<file path="src/rtl/sensor_algo_pkg.sv">
`default_nettype none
// ============================================================================
// Module   : sensor_algo_pkg
// Brief    : Shared types and constants for the sensor-algorithm result blocks.
// Revision : 1.0 - initial release
// ============================================================================
package sensor_algo_pkg;

    typedef enum logic [1:0] {
        ST_IDLE  = 2'd0,
        ST_ACCUM = 2'd1,
        ST_EMIT  = 2'd2
    } state_e;

    localparam logic [7:0] RESULT_MAGIC = 8'hC5;
    localparam int         RESULT_WORDS = 5;
    localparam int         SUM_W        = 48;
    localparam int         MOM_W        = 64;

    // Flag positions inside result word 1
    localparam int FLAG_TRUNC_BIT   = 31;
    localparam int FLAG_SUM_SAT_BIT = 30;
    localparam int FLAG_MOM_SAT_BIT = 29;

endpackage
`default_nettype wire

</file>
<file path="src/rtl/beam_profile_moments_sat_s32.sv">
`default_nettype none
// ============================================================================
// Module   : sat_s32
// Brief    : Combinational signed saturation of a wide value to 32 bits.
// Revision : 1.0 - initial release
// ============================================================================
module sat_s32 #(
    parameter int IN_W = 48
) (
    input  logic [IN_W-1:0] val_i,
    output logic [31:0]     sat_o,
    output logic            clip_o
);

    // Value fits when every bit from 31 upward equals the sign bit
    always_comb begin
        clip_o = !((&val_i[IN_W-1:31]) || !(|val_i[IN_W-1:31]));
        sat_o  = val_i[31:0];
        if (clip_o) begin
            sat_o = val_i[IN_W-1] ? 32'h8000_0000 : 32'h7FFF_FFFF;
        end
    end

endmodule
`default_nettype wire

</file>
<file path="src/rtl/beam_profile_moments.sv">
`default_nettype none
// ============================================================================
// Module   : beam_profile_moments
// Brief    : Per-frame intensity sum, first moment and peak; emits 5-word result.
// Revision : 1.0 - initial release
// ============================================================================
module beam_profile_moments
    import sensor_algo_pkg::*;
#(
    parameter int MAX_CHANNELS = 163,
    parameter bit CLAMP_NEG    = 1'b1
) (
    input  logic        clk,
    input  logic        rst,
    input  logic [31:0] data_in_data,
    input  logic        data_in_valid,
    output logic        data_in_ready,
    input  logic        data_in_startofpacket,
    input  logic        data_in_endofpacket,
    input  logic [1:0]  data_in_empty,
    output logic [31:0] data_out_data,
    output logic        data_out_valid,
    input  logic        data_out_ready,
    output logic        data_out_startofpacket,
    output logic        data_out_endofpacket,
    output logic [1:0]  data_out_empty
);

    localparam logic [31:0] c_peak_init = CLAMP_NEG ? 32'h0000_0000 : 32'h8000_0000;
    localparam logic [16:0] c_max_chan  = 17'(MAX_CHANNELS);
    localparam logic [2:0]  c_last_word = 3'(RESULT_WORDS - 1);

    state_e             state_q, state_d;
    logic [SUM_W-1:0]   sum_q, sum_d;
    logic [MOM_W-1:0]   mom_q, mom_d;
    logic [31:0]        peak_q, peak_d;
    logic [15:0]        peak_idx_q, peak_idx_d;
    logic [15:0]        chan_q, chan_d;
    logic               trunc_q, trunc_d;
    logic [7:0]         abort_q, abort_d;
    logic [2:0]         word_q, word_d;
    logic [31:0]        out_data_q, out_data_d;
    logic               out_valid_q, out_valid_d;
    logic               out_sop_q, out_sop_d;
    logic               out_eop_q, out_eop_d;

    logic               w_accept;
    logic               w_start;
    logic               w_in_range;
    logic [15:0]        w_idx;
    logic [31:0]        w_x;
    logic [SUM_W-1:0]   w_sum_base;
    logic [MOM_W-1:0]   w_mom_base;
    logic [31:0]        w_peak_base;
    logic [15:0]        w_peak_idx_base;
    logic               w_trunc_base;
    logic [MOM_W-1:0]   w_prod;
    logic [31:0]        w_sum_sat, w_mom_sat;
    logic               w_sum_clip, w_mom_clip;
    logic [31:0]        w_flags;
    logic [2:0]         w_sel;
    logic [31:0]        w_word;
    logic               w_unused;

    assign data_in_ready  = (state_q != ST_EMIT);
    assign w_accept       = data_in_valid && data_in_ready;
    assign w_start        = data_in_startofpacket;
    assign w_unused       = ^data_in_empty;

    // A sop beat restarts the frame, so it sees freshly cleared accumulators
    assign w_idx           = w_start ? 16'd0 : chan_q;
    assign w_sum_base      = w_start ? '0 : sum_q;
    assign w_mom_base      = w_start ? '0 : mom_q;
    assign w_peak_base     = w_start ? c_peak_init : peak_q;
    assign w_peak_idx_base = w_start ? 16'd0 : peak_idx_q;
    assign w_trunc_base    = w_start ? 1'b0 : trunc_q;

    assign w_x        = (CLAMP_NEG && data_in_data[31]) ? 32'd0 : data_in_data;
    assign w_in_range = ({1'b0, w_idx} < c_max_chan);
    assign w_prod     = $signed({48'd0, w_idx}) * $signed({{32{w_x[31]}}, w_x});

    sat_s32 #(.IN_W(SUM_W)) u_sat_sum (
        .val_i  (sum_q),
        .sat_o  (w_sum_sat),
        .clip_o (w_sum_clip)
    );

    sat_s32 #(.IN_W(MOM_W)) u_sat_mom (
        .val_i  (mom_q),
        .sat_o  (w_mom_sat),
        .clip_o (w_mom_clip)
    );

    // While a word is on the bus the mux already looks at the next one
    assign w_sel = out_valid_q ? (word_q + 3'd1) : word_q;

    always_comb begin
        w_flags                   = {16'd0, peak_idx_q};
        w_flags[FLAG_TRUNC_BIT]   = trunc_q;
        w_flags[FLAG_SUM_SAT_BIT] = w_sum_clip;
        w_flags[FLAG_MOM_SAT_BIT] = w_mom_clip;
        case (w_sel)
            3'd0:    w_word = {RESULT_MAGIC, abort_q, chan_q};
            3'd1:    w_word = w_flags;
            3'd2:    w_word = peak_q;
            3'd3:    w_word = w_sum_sat;
            default: w_word = w_mom_sat;
        endcase
    end

    always_comb begin
        state_d     = state_q;
        sum_d       = sum_q;
        mom_d       = mom_q;
        peak_d      = peak_q;
        peak_idx_d  = peak_idx_q;
        chan_d      = chan_q;
        trunc_d     = trunc_q;
        abort_d     = abort_q;
        word_d      = word_q;
        out_data_d  = out_data_q;
        out_valid_d = out_valid_q;
        out_sop_d   = out_sop_q;
        out_eop_d   = out_eop_q;

        case (state_q)
            ST_IDLE, ST_ACCUM: begin
                if (w_accept && (w_start || state_q == ST_ACCUM)) begin
                    if (w_start && state_q == ST_ACCUM && abort_q != 8'hFF) begin
                        abort_d = abort_q + 8'd1;
                    end
                    chan_d     = (w_idx == 16'hFFFF) ? 16'hFFFF : w_idx + 16'd1;
                    sum_d      = w_sum_base;
                    mom_d      = w_mom_base;
                    peak_d     = w_peak_base;
                    peak_idx_d = w_peak_idx_base;
                    trunc_d    = w_trunc_base || !w_in_range;
                    if (w_in_range) begin
                        sum_d = w_sum_base + {{(SUM_W-32){w_x[31]}}, w_x};
                        mom_d = w_mom_base + w_prod;
                        if ($signed(w_x) > $signed(w_peak_base)) begin
                            peak_d     = w_x;
                            peak_idx_d = w_idx;
                        end
                    end
                    if (data_in_endofpacket) begin
                        state_d = ST_EMIT;
                        word_d  = 3'd0;
                    end else begin
                        state_d = ST_ACCUM;
                    end
                end
            end
            ST_EMIT: begin
                if (!out_valid_q || data_out_ready) begin
                    if (out_valid_q && word_q == c_last_word) begin
                        state_d     = ST_IDLE;
                        out_valid_d = 1'b0;
                        out_sop_d   = 1'b0;
                        out_eop_d   = 1'b0;
                        out_data_d  = 32'd0;
                    end else begin
                        word_d      = w_sel;
                        out_valid_d = 1'b1;
                        out_data_d  = w_word;
                        out_sop_d   = (w_sel == 3'd0);
                        out_eop_d   = (w_sel == c_last_word);
                    end
                end
            end
            default: state_d = ST_IDLE;
        endcase
    end

    always_ff @(posedge clk) begin
        if (rst) begin
            state_q     <= ST_IDLE;
            sum_q       <= '0;
            mom_q       <= '0;
            peak_q      <= 32'd0;
            peak_idx_q  <= 16'd0;
            chan_q      <= 16'd0;
            trunc_q     <= 1'b0;
            abort_q     <= 8'd0;
            word_q      <= 3'd0;
            out_data_q  <= 32'd0;
            out_valid_q <= 1'b0;
            out_sop_q   <= 1'b0;
            out_eop_q   <= 1'b0;
        end else begin
            state_q     <= state_d;
            sum_q       <= sum_d;
            mom_q       <= mom_d;
            peak_q      <= peak_d;
            peak_idx_q  <= peak_idx_d;
            chan_q      <= chan_d;
            trunc_q     <= trunc_d;
            abort_q     <= abort_d;
            word_q      <= word_d;
            out_data_q  <= out_data_d;
            out_valid_q <= out_valid_d;
            out_sop_q   <= out_sop_d;
            out_eop_q   <= out_eop_d;
        end
    end

    assign data_out_data          = out_data_q;
    assign data_out_valid         = out_valid_q;
    assign data_out_startofpacket = out_sop_q;
    assign data_out_endofpacket   = out_eop_q;
    assign data_out_empty         = 2'b00;

endmodule
`default_nettype wire

</file>
<file path="config.mk">
export PLATFORM = ihp-sg13g2
export DESIGN_NAME = beam_profile_moments
export DESIGN_NICKNAME = d
export VERILOG_FILES = /design/src/rtl/sensor_algo_pkg.sv /design/src/rtl/beam_profile_moments_sat_s32.sv /design/src/rtl/beam_profile_moments.sv
export SDC_FILE = /design/constraint.sdc
export NUM_CORES = 2
export LEC_CHECK = 0
export BUFFER_PORTS_ARGS = -buffer_cell sg13g2_buf_2
export CAP_MARGIN = 20
export CORE_AREA = 18 18 367 370
export CTS_BUF_LIST = sg13g2_buf_4
export DETAILED_ROUTE_END_ITERATION = 8
export DIE_AREA = 0 0 385 388
export GPL_ROUTABILITY_DRIVEN = 0
export PLACE_DENSITY = 0.77
export SYNTH_ARGS = -nofsm -noshare
export SYNTH_HDL_FRONTEND = slang
export SYNTH_SLANG_ARGS = --single-unit
</file>
<file path="constraint.sdc">
create_clock -name clk -period 5.8 [get_ports clk]
set_input_delay 0.87 -clock clk [delete_from_list [all_inputs] [get_ports clk]]
set_output_delay 0.87 -clock clk [all_outputs]
set_load 0.01 [all_outputs]
</file>
Yosys cells after proc, flatten, opt, wreduce, memory -nomap -nowiden
Cells that the tools add are included.
- output and inout port bits: 38
- register bits: 225
- word-level logic and storage cells: 99
- input port bits: 40
- muxes and demuxes: 34
- $mul: 1
- reduce and logical (&&, ||, !) cells: 29
- add/subtract/negate cells: 5
- $lt $le $gt $ge: 2
- equal/unequal tests: 15
- operators by type and width (kind ; number):
    $mux W32 ; 8
    $mux W64 ; 2
    $pmux W32 S4 ; 1
    $mux W48 ; 2
    $mux W16 ; 5
    $add A64 B47 Y64 ; 1
    $add A48 B31 Y48 ; 1
    $mul A16 B31 Y47 ; 1
    $reduce_and A33 Y1 ; 1
    $reduce_or A33 Y1 ; 1
    $gt A32 B32 Y1 ; 1
    $mux W31 ; 1
    $reduce_and A17 Y1 ; 1
    $reduce_or A17 Y1 ; 1
    $add A16 B1 Y16 const B ; 1
    $eq A16 B16 Y1 const B ; 1
    $lt A16 B8 Y1 const B ; 1
    $mux W3 ; 5
    $ne A2 B2 Y1 const B ; 6
    $add A8 B1 Y8 const B ; 1
    $mux W2 ; 4
    $ne A8 B8 Y1 const B ; 1
    $eq A3 B2 Y1 const B ; 2
    $eq A3 B3 Y1 const B ; 2
    other kinds (17) ; 35

Depth between registers and ports, before layout
- depth after elaboration: 6
- mapped depth: 45
- gate-level depth less buffers: 28

Modules after synthesis
From an unflattened synthesis, not the netlist that was laid out.
- cells, all modules: 6860
- area total of the unflattened synthesis: 77892.8 µm²
- modules (own cells, without submodules) (module ; area an instance (µm²) ; cells an instance ; instances ; sequential area each (µm²)):
    beam_profile_moments ; 76111.1 ; 6709 ; 1 ; 11022.5
    sat_s32 at u_sat_sum ; 938.0 ; 85 ; 1 ; 0.0
    sat_s32 at u_sat_mom ; 843.7 ; 66 ; 1 ; 0.0

Least setup slack after synthesis
No wires, ideal clock.
- kind: input port to flip-flop
- from: in data_in_startofpacket
- to: reg mom_q[61]
- path buffers: 14
- arrival time: 5.239 ns
- library setup time: 0.125 ns
- slack: 0.436 ns
- stages: 42
- required time: 5.675 ns
- cells stage by stage: buf_8 -> buf_8 -> nand2b_1 -> buf_4 -> nor2_1 -> xnor2_1 -> xnor2_1 -> mux2_1 -> and3_1 -> buf_4 -> or3_1 -> buf_2 -> and2_1 -> buf_4 -> xnor2_1 -> xor2_1 -> xnor2_1 -> nor3_1 -> [... 6 more ...] -> buf_2 -> nor4_2 -> nor4_2 -> o21ai_1 -> a221oi_1 -> o21ai_1 -> buf_4 -> a22oi_1 -> o21ai_1 -> buf_4 -> nand3b_1 -> a21o_1 -> buf_4 -> a21o_1 -> buf_4 -> buf_8 -> a21o_1 -> a21oi_2
- cells in the longest elaborated chain, start to end: 4
- elaborated cells on any way between the ends: 9
- those cells by class: add/sub: 1; mul: 1; order compare: 1; mux: 3; reduce/logical: 3
- ends and longest elaborated chain (element ; RTL line ; text):
    start: declaration ; beam_profile_moments.sv:18 ; input logic data_in_startofpacket,
    $mux W16 ; beam_profile_moments.sv:71 ; assign w_idx = w_start ? 16'd0 : chan_q;
    $mul A16 B31 Y47 ; beam_profile_moments.sv:80 ; assign w_prod = $signed({48'd0, w_idx}) * $signed({{32{w_x[31]}}, w_x});
    $add A64 B47 Y64 ; beam_profile_moments.sv:140 ; mom_d = w_mom_base + w_prod;
    $mux W64 ; beam_profile_moments.sv:138 ; if (w_in_range) begin
    end signal: assignment ; beam_profile_moments.sv:193 ; mom_q <= mom_d;
    end: declaration ; beam_profile_moments.sv:35 ; logic [MOM_W-1:0] mom_q, mom_d;
Several ways; a longest one is shown, not always the timed one.
A chain may end at the register's enable or synchronous reset.

Worst setup path after layout
- from: in data_in_data[31]
- to: reg mom_q[51]
- cells in the longest elaborated chain, start to end: 4
- ends and longest elaborated chain (element ; RTL line ; text):
    start: declaration ; beam_profile_moments.sv:15 ; input logic [31:0] data_in_data,
    $mux W31 ; beam_profile_moments.sv:78 ; assign w_x = (CLAMP_NEG && data_in_data[31]) ? 32'd0 : data_in_data;
    $mul A16 B31 Y47 ; beam_profile_moments.sv:80 ;
    $add A64 B47 Y64 ; beam_profile_moments.sv:140 ;
    $mux W64 ; beam_profile_moments.sv:138 ;
No other way between the ends.

==> summary.md <==
| Metric | Value |
|---|---|
| Status | finished clean |
| Worst Setup Slack, final | 0.242 ns |
| Crit-path slowest cell | xor2_1 |
| # hold bufs at CTS | 0 |
| Synthesized cell area | 0.0726 mm² |
| Fin crit share | 95.8% |
| Dominant synthesized flop cell | dfrbpq_1 |
| CP endpoint kind | flip-flop |
| Max cap viols | 0 |
| Worst hold margin | 0.271 ns |
| Synth area leader | dfrbpq_1 |
| Share of layout cells above drive strength 1 | 4.57% |
| Initial antenna violation count | 0 |
| Filler Cell Count | 6732 |
| DRC viols | 0 |
| Port buffer count | 73 |
| CTS clk-pin slew, worst paths | 0.05 ns |
| P&R area growth vs syn | 10.7% |
| Via-to-Cell Ratio | 6.28 |
| Max Root-Sink Buffers | 3 |
| Vias in the first global route | 43900 |
| Total grt overflow | 0 |
| Most frequent cell after synthesis | nand2_1 |
| Slew HR | 78.7% |
| Routed WL | 192000 µm |
| DP Wirelength | 162000 µm |
| Synth area leaders | dfrbpq_1 15%, xnor2_1 12%, nand2_1 11% |
| Largest stage delay, worst path | 0.24 ns |
| Pre-antenna DRT Iters | 5 |
| Most used cell, CP | a21o_1 |
| Chip Width | 385 µm |
| Post-layout util | 66.3% |
| Lkg Pwr | 2.86 µW |
| Worst-Margin Slew | 0.534 ns |
| Syn. warnings | 1 |
| IO Pins | 78 |
| Critical path class | in -> reg |
| Hold path depth | 1 |
| Max-slew violation count | 0 |
| Total number of vias | 47600 |
| Pre-CTS WS | -0.278 ns |
| Placed Area | 0.0791 mm² |
| Arrival time worst endpoint | 5.86 ns |
| Worst Skew | 0.0631 ns |
| Design Area, Final | 0.0803 mm² |
| R2r startpoint | chan_q[2]$_SDFFE_PP0P_ |
| CP Launch Type | primary input |
| Nets@finish | 7581 |
| First-pass GRT wire length | 293000 µm |
| Root Buffer Master | buf_4 |
| Core ar. | 0.121 mm² |
| TAP cells | 0 |
| CTS tree | built |
| Sequential share of the synthesized area | 15.2% |
| Crit path buf inv count | 9 |
| Max IR drop VDD | 1550 µV |
| Max-fanout violation count | 0 |
| R2R depth | 36 |
| CTS Sinks | 225 |
| Post-DRT Antenna Nets | 0 |
| Hold Path Class | reg -> reg |
| Cell family with most CP delay | compound AO/OA/AOI/OAI gates |
| Worst R2R Setup Slack | 0.38 ns |
| Worst hold path startpoint | state_q[1]$_SDFFE_PP0P_ |
| Post-Syn Instances | 6534 |
| Setup-failing EPs final | 0 |
| Max FO, Critical Path | 8 |
| Commonest cells in the netlist | 1083 x nand2_1, 631 x o21ai_1, 625 x nor2_1 |
| CTS Buf Count | 52 |
| FMAX | 180 MHz |
| Critical Path RT | 6.11 ns |
| Total GRT Usage | 16.3% |
| Hold Fails Final Rpt | 0 |
| Core Rows | 92 |
| Hold Path Sink | state_q[0]$_SDFFE_PP0P_ |
| Syn Area/Cell | 11.1 µm² |
| Number of synthesized register bits | 225 |
| Initial Util | 59.9% |
| Routed len/inst | 25.4 µm |
| Largest net degree at the start of global routing | 9 |
| H-tree Lvls | 3 |
| TNS Setup | 0 ns |
| Fin crit period | 5.56 ns |
| Reg2reg end | mom_q[47]$_SDFFE_PP0P_ |
| Number of DRC markers in iteration 0 | 4190 |
| Chip Height | 388 µm |
| PD cells | 55.4 mW/mm² |
| Distinct cells, synth | 39 |
| Die footprint | 0.149 mm² |
| Synth top area share | 15.2% |
| Clock latency on the worst-skew pair | 0.48 ns |
| # diodes | 0 |
cell families (layout without fill, tap and decap cells):
group | Yosys count | after routing | share of synthesized area, %
AOI/OAI and AO/OA | 1513 | 1513 | 20.8
xor gates and xnor gates | 941 | 941 | 18.8
DFF | 225 | 225 | 15.2
other | 2 | 227 | 0.0200
buffers and inverters | 939 | 1753 | 10.6
muxes | 108 | 108 | 2.70
and+or+nand+nor | 2806 | 2806 | 31.8
report_power, final:
group	total (µW)	switching (µW)	internal (µW)
clock	869	483	384
combinational	1370	842	530
sequential	2200	56.0	2150
registers in the layout (all words and copies together) (netlist names):
signal / flops
abort_q: 8
peak_q: 32
state_q: 2
sum_q: 48
data_out_startofpacket: 1
data_out_endofpacket: 1
peak_idx_q: 16
trunc_q: 1
data_out_valid: 1
chan_q: 16
data_out_data: 32
word_q: 3
mom_q: 64
metrics by stage:
step	power, µW	cells
6_report	4450	7573
5_1_grt	4630	7573
4_1_cts	4390	7565
3_5_place_dp	3560	7479
3_3_place_gp	3520	7479
2_1_floorplan	3150	6759
how the worst max path moves through the flow:
stage	end	cells past startpoint	slack [ns]	startpoint
global route	mom_q[51]$_SDFFE_PP0P_	39	-0.05	data_in_data[31]
detailed placement	mom_q[63]$_SDFFE_PP0P_	38	-0.28	data_in_data[31]
global placement	mom_q[51]$_SDFFE_PP0P_	37	-0.15	data_in_startofpacket
finish	mom_q[51]$_SDFFE_PP0P_	37	0.24	data_in_data[31]
floorplan	mom_q[61]$_SDFFE_PP0P_	42	0.44	data_in_startofpacket
CTS	mom_q[51]$_SDFFE_PP0P_	38	0.19	data_in_data[31]
timing repair:
item / in CTS / in global routing
setup endpoints to repair: 0 / 20
gates resized for setup: 0 / 23
setup buffers: 0 / 8
metal layers:
metal | global-route usage, % | vias up | wire [µm]
Metal2 | 38.1 | 21100 | 85100
Metal5 | 0.404 | - | 2010
Metal1 | - | 23600 | -
Metal3 | 26.5 | 2825 | 86100
Metal4 | 1.25 | 114 | 19100
placed cells by master, fill, tap and decap left out, drive strengths merged:
master,n
buf,1573
nand2,1085
o21ai,631
nor2,631
xnor2,611
a21oi,398
xor2,330
a22oi,269
dfrbpq,225
tiehi,225
inv,180
nand3,176
nor2b,166
nand2b,162
and2,156
a21o,152
nor3,119
mux2,108
nand4,77
or2,68
a221oi,63
nor4,54
or3,32
and3,27
nand3b,24
and4,23
or4,6
tielo,2
layout make-up:
| class | count | area [µm²] | share of cell area (%) |
|---|---|---|---|
| Sequential cell | 225 | 11000 | 13.7 |
| Clock buffer | 57 | 827 | 1.03 |
| Tie cell | 227 | 1650 | 2.05 |
| Multi-Input combinational cell | 5368 | 53900 | 67.1 |
| Clock inverter | 29 | 205 | 0.255 |
| Timing Repair Buffer | 1516 | 11900 | 14.8 |
| Inverter | 151 | 824 | 1.03 |
(Power assumes the default switching activity.)
